==> src/rtl/uart_alu_host.sv <==
// Host side of the UART ALU link. Sends operand A, operand B and the opcode
// as three back-to-back 8N1 frames, then waits for one result frame or a timeout.
// Ports:
//   i_clock, i_reset      clock, asynchronous active-high reset
//   i_start               transaction request (sampled only in IDLE)
//   i_a, i_b, i_op        operands and opcode, latched at acceptance
//   i_rx / o_tx           serial lines, both idle high
//   o_busy                high from acceptance until back in IDLE
//   o_result              last good result, held until overwritten
//   o_result_valid        one-cycle pulse when o_result updates
//   o_timeout             one-cycle pulse when no response arrived in time
//   o_frame_err           one-cycle pulse when the response stop bit was 0
module uart_alu_host #(
    parameter int unsigned DATA_SIZE    = 8,
    parameter int unsigned OPCODE_SIZE  = 6,
    parameter int unsigned CLK_HZ       = 50000000,
    parameter int unsigned BAUDRATE     = 19200,
    parameter int unsigned TIMEOUT_BITS = 40
) (
    input  logic                   i_clock,
    input  logic                   i_reset,
    input  logic                   i_start,
    input  logic [DATA_SIZE-1:0]   i_a,
    input  logic [DATA_SIZE-1:0]   i_b,
    input  logic [OPCODE_SIZE-1:0] i_op,
    input  logic                   i_rx,
    output logic                   o_tx,
    output logic                   o_busy,
    output logic [DATA_SIZE-1:0]   o_result,
    output logic                   o_result_valid,
    output logic                   o_timeout,
    output logic                   o_frame_err
);

    localparam int unsigned TDIV     = CLK_HZ / (BAUDRATE * 16);
    localparam int unsigned TW       = (TDIV > 1) ? $clog2(TDIV) : 1;
    localparam int unsigned BW       = $clog2(DATA_SIZE + 2);
    localparam int unsigned TO_LIMIT = TIMEOUT_BITS * 16;
    localparam int unsigned OW       = $clog2(TO_LIMIT + 1);

    typedef enum logic [2:0] {
        ST_IDLE,
        ST_SEND_A,
        ST_SEND_B,
        ST_SEND_OP,
        ST_WAIT_RESP
    } state_t;

    state_t                 state_q, state_d;
    logic [TW-1:0]          tick_cnt_q, tick_cnt_d;
    logic [3:0]             sub_q, sub_d;        // tick within bit (tx and rx share it)
    logic [BW-1:0]          bit_q, bit_d;        // 0 = start, 1..DATA_SIZE = data, last = stop
    logic [DATA_SIZE-1:0]   sh_q, sh_d;          // tx shift register
    logic [DATA_SIZE-1:0]   b_q, b_d;
    logic [DATA_SIZE-1:0]   op_q, op_d;
    logic [DATA_SIZE-1:0]   rx_sh_q, rx_sh_d;
    logic [DATA_SIZE-1:0]   result_q, result_d;
    logic [OW-1:0]          to_q, to_d;
    logic                   rx_act_q, rx_act_d;  // start bit seen, frame in progress
    logic                   tx_q, tx_d;
    logic                   busy_q, busy_d;
    logic                   valid_q, valid_d;
    logic                   timeout_q, timeout_d;
    logic                   ferr_q, ferr_d;
    logic                   rx_meta_q, rx_sync_q;
    logic                   tick;
    logic [OW-1:0]          to_inc;

    // State and datapath registers
    always_ff @(posedge i_clock or posedge i_reset) begin
        if (i_reset) begin
            state_q    <= ST_IDLE;
            tick_cnt_q <= '0;
            sub_q      <= '0;
            bit_q      <= '0;
            sh_q       <= '0;
            b_q        <= '0;
            op_q       <= '0;
            rx_sh_q    <= '0;
            result_q   <= '0;
            to_q       <= '0;
            rx_act_q   <= 1'b0;
            tx_q       <= 1'b1;
            busy_q     <= 1'b0;
            valid_q    <= 1'b0;
            timeout_q  <= 1'b0;
            ferr_q     <= 1'b0;
            rx_meta_q  <= 1'b1;
            rx_sync_q  <= 1'b1;
        end else begin
            state_q    <= state_d;
            tick_cnt_q <= tick_cnt_d;
            sub_q      <= sub_d;
            bit_q      <= bit_d;
            sh_q       <= sh_d;
            b_q        <= b_d;
            op_q       <= op_d;
            rx_sh_q    <= rx_sh_d;
            result_q   <= result_d;
            to_q       <= to_d;
            rx_act_q   <= rx_act_d;
            tx_q       <= tx_d;
            busy_q     <= busy_d;
            valid_q    <= valid_d;
            timeout_q  <= timeout_d;
            ferr_q     <= ferr_d;
            rx_meta_q  <= i_rx;
            rx_sync_q  <= rx_meta_q;
        end
    end

    // Next-state and output logic
    always_comb begin
        state_d    = state_q;
        sub_d      = sub_q;
        bit_d      = bit_q;
        sh_d       = sh_q;
        b_d        = b_q;
        op_d       = op_q;
        rx_sh_d    = rx_sh_q;
        result_d   = result_q;
        to_d       = to_q;
        rx_act_d   = rx_act_q;
        tx_d       = tx_q;
        busy_d     = busy_q;
        valid_d    = 1'b0;
        timeout_d  = 1'b0;
        ferr_d     = 1'b0;
        tick       = (tick_cnt_q == TW'(TDIV - 1));
        tick_cnt_d = tick ? '0 : tick_cnt_q + TW'(1);
        to_inc     = (to_q == OW'(TO_LIMIT)) ? to_q : to_q + OW'(1);

        case (state_q)
            ST_IDLE: begin
                if (i_start) begin
                    state_d    = ST_SEND_A;
                    tick_cnt_d = '0;     // aligns o_tx edges to the acceptance edge
                    sub_d      = '0;
                    bit_d      = '0;
                    sh_d       = i_a;
                    b_d        = i_b;
                    op_d       = DATA_SIZE'(i_op);
                    tx_d       = 1'b0;
                    busy_d     = 1'b1;
                end
            end

            ST_SEND_A, ST_SEND_B, ST_SEND_OP: begin
                if (tick) begin
                    if (sub_q == 4'd15) begin
                        sub_d = '0;
                        if (bit_q == BW'(DATA_SIZE + 1)) begin
                            // Stop bit done: next frame starts immediately
                            bit_d = '0;
                            if (state_q == ST_SEND_A) begin
                                state_d = ST_SEND_B;
                                sh_d    = b_q;
                                tx_d    = 1'b0;
                            end else if (state_q == ST_SEND_B) begin
                                state_d = ST_SEND_OP;
                                sh_d    = op_q;
                                tx_d    = 1'b0;
                            end else begin
                                state_d  = ST_WAIT_RESP;
                                tx_d     = 1'b1;
                                to_d     = '0;
                                rx_act_d = 1'b0;
                            end
                        end else begin
                            bit_d = bit_q + BW'(1);
                            if (bit_q == BW'(DATA_SIZE)) begin
                                tx_d = 1'b1;
                            end else begin
                                tx_d = sh_q[0];
                                sh_d = sh_q >> 1;
                            end
                        end
                    end else begin
                        sub_d = sub_q + 4'd1;
                    end
                end
            end

            ST_WAIT_RESP: begin
                if (tick) begin
                    if (!rx_act_q) begin
                        // Hunting; a start edge takes priority over expiry
                        if (!rx_sync_q) begin
                            rx_act_d = 1'b1;
                            sub_d    = '0;
                            bit_d    = '0;
                            to_d     = to_inc;
                        end else if (to_q >= OW'(TO_LIMIT - 1)) begin
                            timeout_d = 1'b1;
                            busy_d    = 1'b0;
                            state_d   = ST_IDLE;
                        end else begin
                            to_d = to_inc;
                        end
                    end else if (bit_q == '0) begin
                        // Start verification window: timeout keeps counting
                        to_d = to_inc;
                        if (sub_q == 4'd6) begin
                            sub_d = '0;
                            if (rx_sync_q) begin
                                rx_act_d = 1'b0;
                            end else begin
                                bit_d = BW'(1);
                            end
                        end else begin
                            sub_d = sub_q + 4'd1;
                        end
                    end else if (sub_q == 4'd15) begin
                        sub_d = '0;
                        if (bit_q == BW'(DATA_SIZE + 1)) begin
                            state_d  = ST_IDLE;
                            busy_d   = 1'b0;
                            rx_act_d = 1'b0;
                            if (rx_sync_q) begin
                                result_d = rx_sh_q;
                                valid_d  = 1'b1;
                            end else begin
                                ferr_d = 1'b1;
                            end
                        end else begin
                            rx_sh_d = {rx_sync_q, rx_sh_q[DATA_SIZE-1:1]};
                            bit_d   = bit_q + BW'(1);
                        end
                    end else begin
                        sub_d = sub_q + 4'd1;
                    end
                end
            end

            default: begin
                state_d = ST_IDLE;
                busy_d  = 1'b0;
                tx_d    = 1'b1;
            end
        endcase
    end

    assign o_tx           = tx_q;
    assign o_busy         = busy_q;
    assign o_result       = result_q;
    assign o_result_valid = valid_q;
    assign o_timeout      = timeout_q;
    assign o_frame_err    = ferr_q;

endmodule
==> config.mk <==
export PLATFORM = asap7
export DESIGN_NAME = uart_alu_host
export DESIGN_NICKNAME = d
export VERILOG_FILES = /design/src/rtl/uart_alu_host.sv
export SDC_FILE = /design/constraint.sdc
export NUM_CORES = 1
export LEC_CHECK = 0
export BUFFER_PORTS_ARGS = -buffer_cell BUFx2_ASAP7_75t_R
export CORE_AREA = 1 1 11 11.2
export CORNER = BC
export DETAILED_ROUTE_END_ITERATION = 16
export DIE_AREA = 0 0 12 12.2
export GPL_TIMING_DRIVEN = 0
export HOLD_SLACK_MARGIN = 3.0
export PLACE_DENSITY = 0.95
export REMOVE_ABC_BUFFERS = 1
export SYNTH_ARGS = -nofsm -noshare
export SYNTH_HDL_FRONTEND = slang
export SYNTH_SLANG_ARGS = --single-unit
==> constraint.sdc <==
# times in ps, capacitances in fF
create_clock -name i_clock -period 680 [get_ports i_clock]
set_clock_uncertainty 15 [all_clocks]
set_input_delay 34 -clock i_clock [delete_from_list [all_inputs] [get_ports i_clock]]
set_output_delay 34 -clock i_clock [all_outputs]
set_load 10 [all_outputs]
==> results.md, run 1 <==
- Outcome: completed
- Detailed placement HPWL: 797 microns
- Number of placement rows: 37
- DR WL/cell: between 1.5 and 2 microns
- Net switching power figure: around 0.00032 W
- End of the worst register-to-register path: tick_cnt_q[7]
- Post-synthesis to final-layout area growth: 17.3%
- Last weighted congestion value of the routability-driven placer: 0.571
- Destination of the critical timing path: tick_cnt_q[7]
- Slew at the pin closest to its max-slew limit: around 220 ps
- Largest net degree at the start of global routing: 35
- Worst path slowest cell: OR4x1
- Launch point of the worst reg-to-reg path: state_q[1]
- Most used routing layer: M2
- Clk network pwr share: approximately 15%
- Data arrival at the endpoint of the critical path: 418 ps
- Critical path's largest stage delay: between 90 and 100 ps
- Fraction of synthesized cell area taken by the top area cell type: roughly 45%
- Final instance area: roughly 74 sq um
- Number of global-route vias before repair: ~4300
- Maximum VDD drop: about 3200 uV
- Clock-pin transition on the worst setup and hold timing paths: roughly 27 ps
- Number of antenna cells inserted: 0
- Portion of total power attributed to sequential cells: about a third
- Syn Area/Cell: 0.144 sq um
- Post-Synthesis Cells: between 400 and 500
- Cells taking the most area after synthesis: DFFASRHQNx1 45%, NAND2x1 6.3%, OA21x2 4.8%
- Number of distinct library cells after synthesis: 36
- Cell-internal power: roughly 0.00043 W
- Post-synthesis cell type with the largest combined area: DFFASRHQNx1
- Post-synth design cell area: between 60 and 70 sq um
- Min Tclk post-route: roughly 390 ps
- Most frequent CP cell: AND2x2
- Antenna-violating nets left: 0
- DIE WIDTH: around 12 microns
- Chain of cells forming the critical path: NAND2x2 > NOR2x2 > OA211x2 > OR4x1 > AND2x2 > AND2x2
- M2 global-route usage: about 22%
- Relative slew margins: a little under a third
- Leakage component of the power: 35.9 nW
- Max-slew violation total from the final report: 0
- Placeable core region: between 90 and 100 sq um
- Number of maximum-capacitance violations: 0
- Vias/cell: between 6 and 7
- Worst-skew pair later-pin latency: roughly 48 ps
- Clock Path Buffers: 2
- First-pass GRT wire length: about 2.0 mm
- Placed Area: approximately 70 sq um
- Switching share of total power: between 40% and 50%
- Sum of negative setup slack: 0 ps
- Worst reg2reg setup slack: a little under 300 ps
- Worst reg2reg path depth: 6
- Launching element of the worst setup path: state_q[1]
- RSZ-0062 raised after global routing: false
- Number of instances resized during post-cts repair: 0
- TritonCTS clock tree: built
- Final clock period utilization by the worst path: between 50% and 60%
- Total via count after detailed routing: between 4000 and 5000
- M3 routing resource usage after global routing: around 22%
- Highest-count cells in the layout ignoring fill and taps: 92 x BUFx2, 75 x DFFASRHQNx1, 75 x TIEHIx1
- Leading cell type in the layout, fill and taps excluded: BUFx2
- Number of nets in the finished design: 608
- Effective utilization at floorplan: about 64%
- M4 usage in global routing: 2.57%
- Max H-tree Level: 3
- Sequential cell area fraction in the yosys report: between 40% and 50%
- Comb power frac: ~52%
- Crit start category: register
- First-pass iteration count of the detailed router: 4
- Timing-limited maximum frequency: roughly 2.6 GHz
- Io pins: 39
- Number of CTS-inserted buffers: 9
- Aggregate routed wire length: 1.17 mm
- Ys Warns: 1
- Share of layout cells above drive strength 1: between 30% and 40%
- Total count of hold-check failures in the final report: 0
- Drt first-iter violations: ~180
- Type of the most critical hold path: primary input to register
- Number of endpoints failing setup at the final stage: 0
- Buffer type at the clock tree root: BUFx2
- Number of DRC violations after detailed routing: 0
- PwrDens: 10100 mW/mm^2
- Number of synthesized register bits: 75
- Number of clock sinks: 75
- Count of input and output buffers: 38
- Category of the critical setup timing path: register to register
- Total congestion overflow after global routing: 0
- Critical path endpoint category: register
- Worst-path maximum fanout: 34
- Die outline area: ~150 sq um
- GRT Total Usage: between 10% and 20%
- Die height: between 10 and 15 microns
- CP Data Required Time: between 700 and 800 ps
-- repair_timing --
item	4_1_cts	5_1_grt
endpoints found under the hold margin	40	0
setup buffers	0	0
hold buffers	44	0
-- critical path, delay by kind of cell (launching register included) --
family / cells / cell delay [ps]
AND/OR/NAND/NOR: 5 / 230
flip-flops: 1 / 76
AO/OA/AOI/OAI: 1 / 44
-- synth_stat cells --
cell and count:
BUFx4f 1, NAND3x1 2, NAND2x2 2, BUFx6f 4
XNOR2x2 2, NOR2x2 1, AND5x1 2, OAI22x1 10
BUFx2 16, BUFx12f 2, AOI22x1 1, DFFASRHQNx1 75
AO22x1 2, OA21x2 30, NOR2x1 17, NOR3x1 1
OAI21x1 8, NAND2x1 46, AO21x1 25, BUFx3 4
XOR2x2 1, AO31x2 4, OR2x2 11, INVx1 45
OR4x1 8, OA211x2 11, AOI21x1 21, AND3x1 19
AOI211x1 4, AND4x1 19, TIEHIx1 1, AND2x2 19
OA31x2 2, OR3x1 21, OR5x1 1, AO221x1 2
-- registers in the layout (all words and copies together) (netlist names), 3 cells and up --
register and flops:
b_q 8, bit_q 4, o_result 8, op_q 6
rx_sh_q 8, sh_q 8, state_q 3, sub_q 4
tick_cnt_q 8, to_q 10
-- metrics by stage --
| stage | setup slack, ps | std cells | power, W | utilization, % | hold WS, ps |
|---|---|---|---|---|---|
| 6_report | 293 | 661 | 0.000754 | 75.0 | 6.02 |
| 5_1_grt | 286 | 661 | 0.000777 | 75.0 | 3.54 |
| 4_1_cts | 302 | 661 | 0.000748 | 75.0 | 4.62 |
| 3_5_place_dp | 306 | 601 | 0.000632 | 70.1 | 17.0 |
| 3_3_place_gp | 311 | 599 | 0.000623 | 69.4 | 15.9 |
| 2_1_floorplan | 343 | 487 | 0.000587 | - | 9.03 |
-- how the worst min path moves through the flow --
stage                   start         to  depth (start not counted)
floorplan                i_rx  rx_meta_q                          0
global placement    rx_meta_q  rx_sync_q                          1
detailed placement  rx_meta_q  rx_sync_q                          1
CTS                    i_a[4]    sh_q[4]                          4
global route           i_a[0]    sh_q[0]                          4
finish                 i_a[2]    sh_q[2]                          4
-- power by group through the flow --
stage          clock network [W]  registers, W  logic [W]
3_5_place_dp                   0      0.000251   0.000380
6_report                0.000113      0.000248   0.000392
5_1_grt                 0.000118      0.000251   0.000408
3_3_place_gp                   0      0.000251   0.000372
4_1_cts                 0.000113      0.000247   0.000388
2_1_floorplan                  0      0.000246   0.000342
-- per-layer routing --
metal | wire length [microns] | up-vias
M6 | 0 | 0
M2 | 373 | 2502
M4 | 132 | 39
M5 | 34 | 0
M3 | 632 | 348
M1 | - | 1723
M7 | 0 | -
-- final cells by class --
type                    instances  area [sq um]
fillers                       448          24.8
well taps                      74          2.16
repair buffers                 84          6.62
clock inverters                 2         0.175
flip-flops and latches         75          28.4
tie cells                      75          3.28
clock buffers                  14          1.55
inverters                      45          1.98
multi-input cells             292          30.3
-- cells by family (layout without fill, tap and decap cells) --
kind of cell,Yosys count,count (layout),synth area share (%)
and+or+nand+nor,169,169,24.7
AOI/OAI and AO/OA,120,120,22.3
DFF,75,75,44.8
buffers and inverters,72,145,7.42
xor gates and xnor gates,3,3,0.758
other,1,75,0.0689
Power figures use the tool's default switching activity.
==> run 2: changes to the inputs <==
- CORE_AREA: 1 1 11 11.2 -> 1 1 11.4 11.6
- DIE_AREA: 0 0 12 12.2 -> 0 0 12.4 12.6
- PLACE_DENSITY: 0.95 -> 0.91
- clock period: 680 -> 370 ps (I/O delays scaled with it)
==> results.md, run 2 (synthesized netlist as in run 1, its figures left out) <==
- Share of layout cells above drive strength 1: 36.3% (+4.9 points)
- Final Worst Setup Slack: 10.9 ps (-282 ps)
- Placement Setup Slack: -2.39 ps (-309 ps)
- Data arrival at the endpoint of the critical path: 382 ps (-37 ps)
- Buffer type at the clock tree root: BUFx2
- Final clock period utilization by the worst path: 97.1% (+40 points)
- Worst-skew pair later-pin latency: 50 ps (+2 ps)
- Number of clock sinks: 75 (unchanged)
- Largest net degree at the start of global routing: 41 (+17%)
- Last weighted congestion value of the routability-driven placer: 0.561 (-1.8%)
- Chain of cells forming the critical path: NOR2x2 > OA211x2 > OR4x2 > NAND2x1 > OA21x2 > BUFx2
- Die height: 12.6 microns (+3.3%)
- Max H-tree Level: 3 (unchanged)
- Final instance area: 77.2 sq um (+3.7%)
- Count of input and output buffers: 38 (unchanged)
- Highest-count cells in the layout ignoring fill and taps: 136 x BUFx2, 75 x DFFASRHQNx1, 75 x TIEHIx1
- Post-CTS Setup Bufs: 0 (unchanged)
- Worst reg2reg setup slack: 11 ps (-282 ps)
- Vias/cell: 6.99 (+0.24%)
- Critical path's largest stage delay: 101 ps (+5 ps)
- Most used routing layer: M3
- Leading cell type in the layout, fill and taps excluded: BUFx2
- M4 usage in global routing: 2.90% (+0.34 points)
- Worst path slowest cell: DFFASRHQNx1
- Worst-path maximum fanout: 34 (unchanged)
- Number of endpoints failing setup at the final stage: 0 (unchanged)
- Clock Path Buffers: 2 (unchanged)
- Relative slew margins: 55.5% (+24 points)
- RSZ-0062 raised after global routing: false
- Maximum VDD drop: 6260 uV (+97%)
- Flip-flop count of the largest register, all copies and words added: 10 (unchanged)
- Category of the critical setup timing path: register to register
- Leakage component of the power: 37.3 nW (+4.0%)
- CP top delay family: simple AND/OR/NAND/NOR gates
- Number of fillers in the final layout: 487 (+8.7%)
- Die outline area: 156 sq um (+6.7%)
- Max-slew violation total from the final report: 0 (unchanged)
- Aggregate routed wire length: 1.35 mm (+15%)
- Post-synthesis to final-layout area growth: 21.6%
- Placed Area: 69.3 sq um (-0.38%)
- End of the worst register-to-register path: op_q[5]
- Number of maximum-capacitance violations: 0 (unchanged)
- First-pass iteration count of the detailed router: 4 (unchanged)
- Number of antenna cells inserted: 0 (unchanged)
- Min Tclk post-route: 359 ps (-27.9 ps)
- Total congestion overflow after global routing: 0 (unchanged)
- DIE WIDTH: 12.4 microns (+3.3%)
- PwrDens: 18700 mW/mm^2 (+85%)
- Worst hold slack across all endpoints: 10.7 ps (+4.71 ps)
- M3 routing resource usage after global routing: 24.3% (+2.6 points)
- DR WL/cell: 1.91 microns (+7.7%)
- Number of placement rows: 38 (+2.7%)
- CP Data Required Time: 393 ps (-319 ps)
- M2 global-route usage: 22.5% (+0.17 points)
- Io pins: 39 (unchanged)
- Antenna-violating nets left: 0 (unchanged)
- Clock-pin transition on the worst setup and hold timing paths: 32 ps (+5 ps)
- Top reg by flops: to_q
- Crit start category: register
- Drt first-iter violations: 134 (-25%)
- Slew at the pin closest to its max-slew limit: 142 ps (-76.7 ps)
- Critical path endpoint category: register
- Number of global-route vias before repair: 4716 (+8.5%)
- TritonCTS clock tree: built
- Total buffers and inverters traversed by the critical path: 1 (+1)
- Overall power: 0.00145 W (+92%)
- Type of the most critical hold path: primary input to asynchronous set/reset pin
- Sum of negative setup slack: 0 ps (unchanged)
- Total via count after detailed routing: 4945 (+7.2%)
- Placeable core region: 106 sq um (+7.2%)
- Effective utilization at floorplan: 59.7% (-4.3 points)
- Total count of hold-check failures in the final report: 0 (unchanged)
- Outcome: completed
- Number of CTS-inserted buffers: 9 (unchanged)
- Worst reg2reg path depth: 6 (unchanged)
- First-pass GRT wire length: 2.23 mm (+11%)
- GRT Total Usage: 10.8% (+0.59 points)
- Number of nets in the finished design: 652 (+7.2%)
- Timing-limited maximum frequency: 2.78 GHz (+7.8%)
- Detailed placement HPWL: 790 microns (-0.88%)
- Launch point of the worst reg-to-reg path: state_q[2]
- Number of DRC violations after detailed routing: 0 (unchanged)
## run 2: cell types whose count changed in the layout (fill, tap and decap cells not counted), moves of 2 or more
cell,before,now
BUFx12,2,0
BUFx2,92,136
INVx4,2,0
INVx5,0,5
## run 2: area by class of cell
class                      instances  area [sq um]  share of cell area [%]
multi-input combinational        292          30.3                    39.2
sequential                        75          28.4                    36.8
timing repair buffer             128          9.58                    12.4
tie                               75          3.28                    4.25
tap                               76          2.22                    2.87
inverter                          45          1.98                    2.57
clock buffer                      10         0.831                    1.08
clock inverter                     6         0.583                   0.755
## run 2: worst register-to-register path, stage by stage (launching register included)
cell and delay [ps]:
DFFASRHQNx1 101, NOR2x2 51, OA211x2 44, OR4x2 71, NAND2x1 31, OA21x2 19, BUFx2 14
## run 2: worst max-delay path by stage
stage	from	to	depth (start not counted)
floorplan	state_q[1]	tick_cnt_q[7]	6
global placement	state_q[1]	tick_cnt_q[7]	6
detailed placement	state_q[2]	tick_cnt_q[7]	5
CTS	state_q[2]	b_q[3]	6
global route	state_q[1]	op_q[5]	7
finish	state_q[2]	op_q[5]	6
## run 2: through the flow
step / cells / util (%)
final: 707 / 72.6
after CTS: 705 / 72.4
after detailed placement: 602 / 65.1
after floorplan: 487 / -
after global placement: 601 / 64.8
after global routing: 707 / 72.6
## run 2: what timing repair did
action,in CTS,in global routing
endpoints found under the hold margin,63,3
endpoints found under the setup margin,15,0
hold buffers,87,2
gates resized for setup,1,0
## run 2: power breakdown
group | internal (W) | total [W] | switching (W)
combinational | 0.000380 | 0.000799 | 0.000419
sequential | 0.000358 | 0.000462 | 0.000103
clock | 0.0000588 | 0.000185 | 0.000126
total | 0.000797 | 0.00145 | 0.000649
## run 2: routing by layer
layer,routed length [microns],vias to the layer above,part of all wire (%)
M2,403,2689,30
M7,0,-,0
M4,157,36,12
M1,-,1811,-
M6,0,0,0
M3,756,409,56
M5,32,0,2.4
==> run 3: changes to the inputs <==
- CTS_CLUSTER_DIAMETER: not set -> 30
- clock period: 370 -> 355 ps (I/O delays scaled with it)
==> results.md, run 3 (synthesized netlist as in run 1, its figures left out) <==
- Outcome: completed
- Detailed placement HPWL: 790 microns (unchanged)
- Timing-limited maximum frequency: 2.91 GHz (+4.4%)
- Hold path start: i_a[7]
- Worst-skew pair later-pin latency: 51 ps (about the same)
- Crit start category: register
- Total count of hold-check failures in the final report: 0 (unchanged)
- # placed instances: 602 (unchanged)
- First-pass iteration count of the detailed router: 4 (unchanged)
- Type of the most critical hold path: primary input to register
- Number of placement rows: 38 (unchanged)
- Data arrival at the endpoint of the critical path: 369 ps (-13 ps)
- Drt first-iter violations: 180 (+34%)
- Largest net degree at the start of global routing: 41 (unchanged)
- Worst reg2reg setup slack: 11 ps (about the same)
- Number of endpoints failing setup at the final stage: 0 (unchanged)
- Final clock period utilization by the worst path: 96.9% (-0.12 points)
- Sum of negative setup slack: 0 ps (unchanged)
- Worst min-delay path endpoint: sh_q[7]
- Count of cells along the worst hold path: 7
- Worst-path maximum fanout: 34 (unchanged)
- Total congestion overflow after global routing: 0 (unchanged)
- PwrDens: 19600 mW/mm^2 (+4.9%)
- Number of maximum-capacitance violations: 0 (unchanged)
- Comb power frac: 56.1% (+0.8 points)
- CP Data Required Time: 380 ps (-13 ps)
- Placement Setup Slack: -17.4 ps (-15.0 ps)
- Die outline area: 156 sq um (unchanged)
- Worst path slowest cell: DFFASRHQNx1
- Clock-pin transition on the worst setup and hold timing paths: 31 ps (about the same)
- Max H-tree Level: 3 (unchanged)
- Flip-flop count of the largest register, all copies and words added: 10 (unchanged)
- GRT Total Usage: 11.0% (+0.21 points)
- Portion of total power attributed to sequential cells: 31.2% (-0.7 points)
- Aggregate routed wire length: 1.38 mm (+2.5%)
- Post-synthesis to final-layout area growth: 22.2%
- DIE WIDTH: 12.4 microns (unchanged)
- Slew at the pin closest to its max-slew limit: 145 ps (+3.14 ps)
- Count of input and output buffers: 38 (unchanged)
- Leading cell type in the layout, fill and taps excluded: BUFx2
- Clock Path Buffers: 2 (unchanged)
- Final Worst Setup Slack: 10.9 ps (-0.0280 ps)
- Number of antenna cells inserted: 0 (unchanged)
- Antenna-violating nets left: 0 (unchanged)
- Number of nets in the finished design: 656 (+0.61%)
- End of the worst register-to-register path: b_q[6]
- Share of layout cells above drive strength 1: 36.7% (+0.40 points)
- First-pass GRT wire length: 2.24 mm (+0.49%)
- Leakage component of the power: 37.7 nW (+1.1%)
- Max-slew violation total from the final report: 0 (unchanged)
- Clk network pwr share: 12.7% (about the same)
- Die height: 12.6 microns (unchanged)
- Placeable core region: 106 sq um (unchanged)
- Net switching power figure: 0.000683 W (+5.2%)
- Cell-internal power: 0.000841 W (+5.5%)
- Vias/cell: 7.05 (+0.72%)
- DR WL/cell: 1.95 microns (+1.9%)
- Chain of cells forming the critical path: NAND2x2 > NOR2x2 > OA211x2 > OR4x2 > NAND2x1 > OA21x2 > BUFx2
- Number of clock sinks: 75 (unchanged)
- Maximum VDD drop: 6650 uV (+6.3%)
- Relative slew margins: 54.6% (-0.98 points)
- Launch point of the worst reg-to-reg path: state_q[0]
- Min Tclk post-route: 344 ps (-15.0 ps)
- Effective utilization at floorplan: 59.7% (unchanged)
- Worst hold slack across all endpoints: 8.71 ps (-2.02 ps)
- Number of global-route vias before repair: 4656 (-1.3%)
- Non-filler cells in the finished layout: 711 (+0.57%)
- TritonCTS clock tree: built
- Critical path endpoint category: register
- Number of DRC violations after detailed routing: 0 (unchanged)
- Total via count after detailed routing: 5009 (+1.3%)
- Number of fillers in the final layout: 500 (+2.7%)
- Number of CTS-inserted buffers: 9 (unchanged)
- Overall power: 0.00152 W (+5.4%)
- Worst reg2reg path depth: 7 (+1)
- Buffer type at the clock tree root: BUFx2
- Category of the critical setup timing path: register to register
- Highest-count cells in the layout ignoring fill and taps: 136 x BUFx2, 75 x DFFASRHQNx1, 75 x TIEHIx1
- Top reg by flops: to_q
- Critical path's largest stage delay: 68 ps (-33 ps)
- Last weighted congestion value of the routability-driven placer: 0.561 (unchanged)
- Switching share of total power: 44.8% (-0.074 points)
- Io pins: 39 (unchanged)
- RSZ-0062 raised after global routing: false
run 3: cell count changes in the layout (fill, tap and decap cells not counted), sizes merged:
cell,change
BUF,+4
run 3: how the worst max path moves through the flow:
stage / end / startpoint / slack [ps] / cells after the start
6_report: b_q[6] / state_q[0] / 11 / 7
5_1_grt: b_q[6] / state_q[0] / 5 / 7
4_1_cts: b_q[3] / state_q[2] / 7 / 6
3_5_place_dp: tick_cnt_q[7] / state_q[2] / -17 / 5
3_3_place_gp: tick_cnt_q[7] / state_q[1] / -11 / 6
2_1_floorplan: tick_cnt_q[7] / state_q[1] / 18 / 6
run 3: power by group through the flow:
stage | Clock [W] | Sequential, W | Combinational (W)
6_report | 0.000194 | 0.000475 | 0.000855
5_1_grt | 0.000201 | 0.000479 | 0.000884
4_1_cts | 0.000189 | 0.000475 | 0.000807
3_5_place_dp | 0 | 0.000483 | 0.000727
3_3_place_gp | 0 | 0.000481 | 0.000713
2_1_floorplan | 0 | 0.000470 | 0.000654
run 3: through the flow:
step / util, % / cell area (sq um)
after global placement: 64.8 / 68.9
after detailed placement: 65.1 / 69.3
final: 72.9 / 77.6
after global routing: 72.9 / 77.6
after floorplan: - / 64.0
after CTS: 72.5 / 77.1
run 3: repair_timing:
action                                 in CTS  in global routing
hold buffers                               88                  1
resized for setup                           1                  0
endpoints found under the hold margin      63                  3
pin swaps                                   0                  0
setup buffers                               0                  4
setup endpoints to repair                  19                 14
run 3: critical path: cells and delay by family, from the launching register on:
family          cells  cell delay [ps]
compound gates      2               60
buf+inv             1               13
flops               1               68
simple gates        4              158
run 3: layer usage:
layer / wire, microns / global-route usage [%] / part of all wire [%] / vias to the layer above
M1: - / - / - / 1819
M2: 397 / 22.7 / 29 / 2715
M3: 787 / 24.9 / 57 / 417
M4: 155 / 2.59 / 11 / 58
M5: 45 / 3.21 / 3.3 / 0
M6: 0 / 0 / 0 / 0
M7: 0 / 0 / 0 / -
run 3: cell type report:
| type | instances | area [sq um] | area share (%) |
|---|---|---|---|
| Clock buffer | 10 | 0.831 | 1.07 |
| Multi-Input combinational cell | 292 | 30.3 | 39.1 |
| Timing Repair Buffer | 132 | 9.96 | 12.8 |
| Clock inverter | 6 | 0.583 | 0.752 |
| Tap cell | 76 | 2.22 | 2.86 |
| Inverter | 45 | 1.98 | 2.56 |
| Sequential cell | 75 | 28.4 | 36.6 |
| Tie cell | 75 | 3.28 | 4.23 |
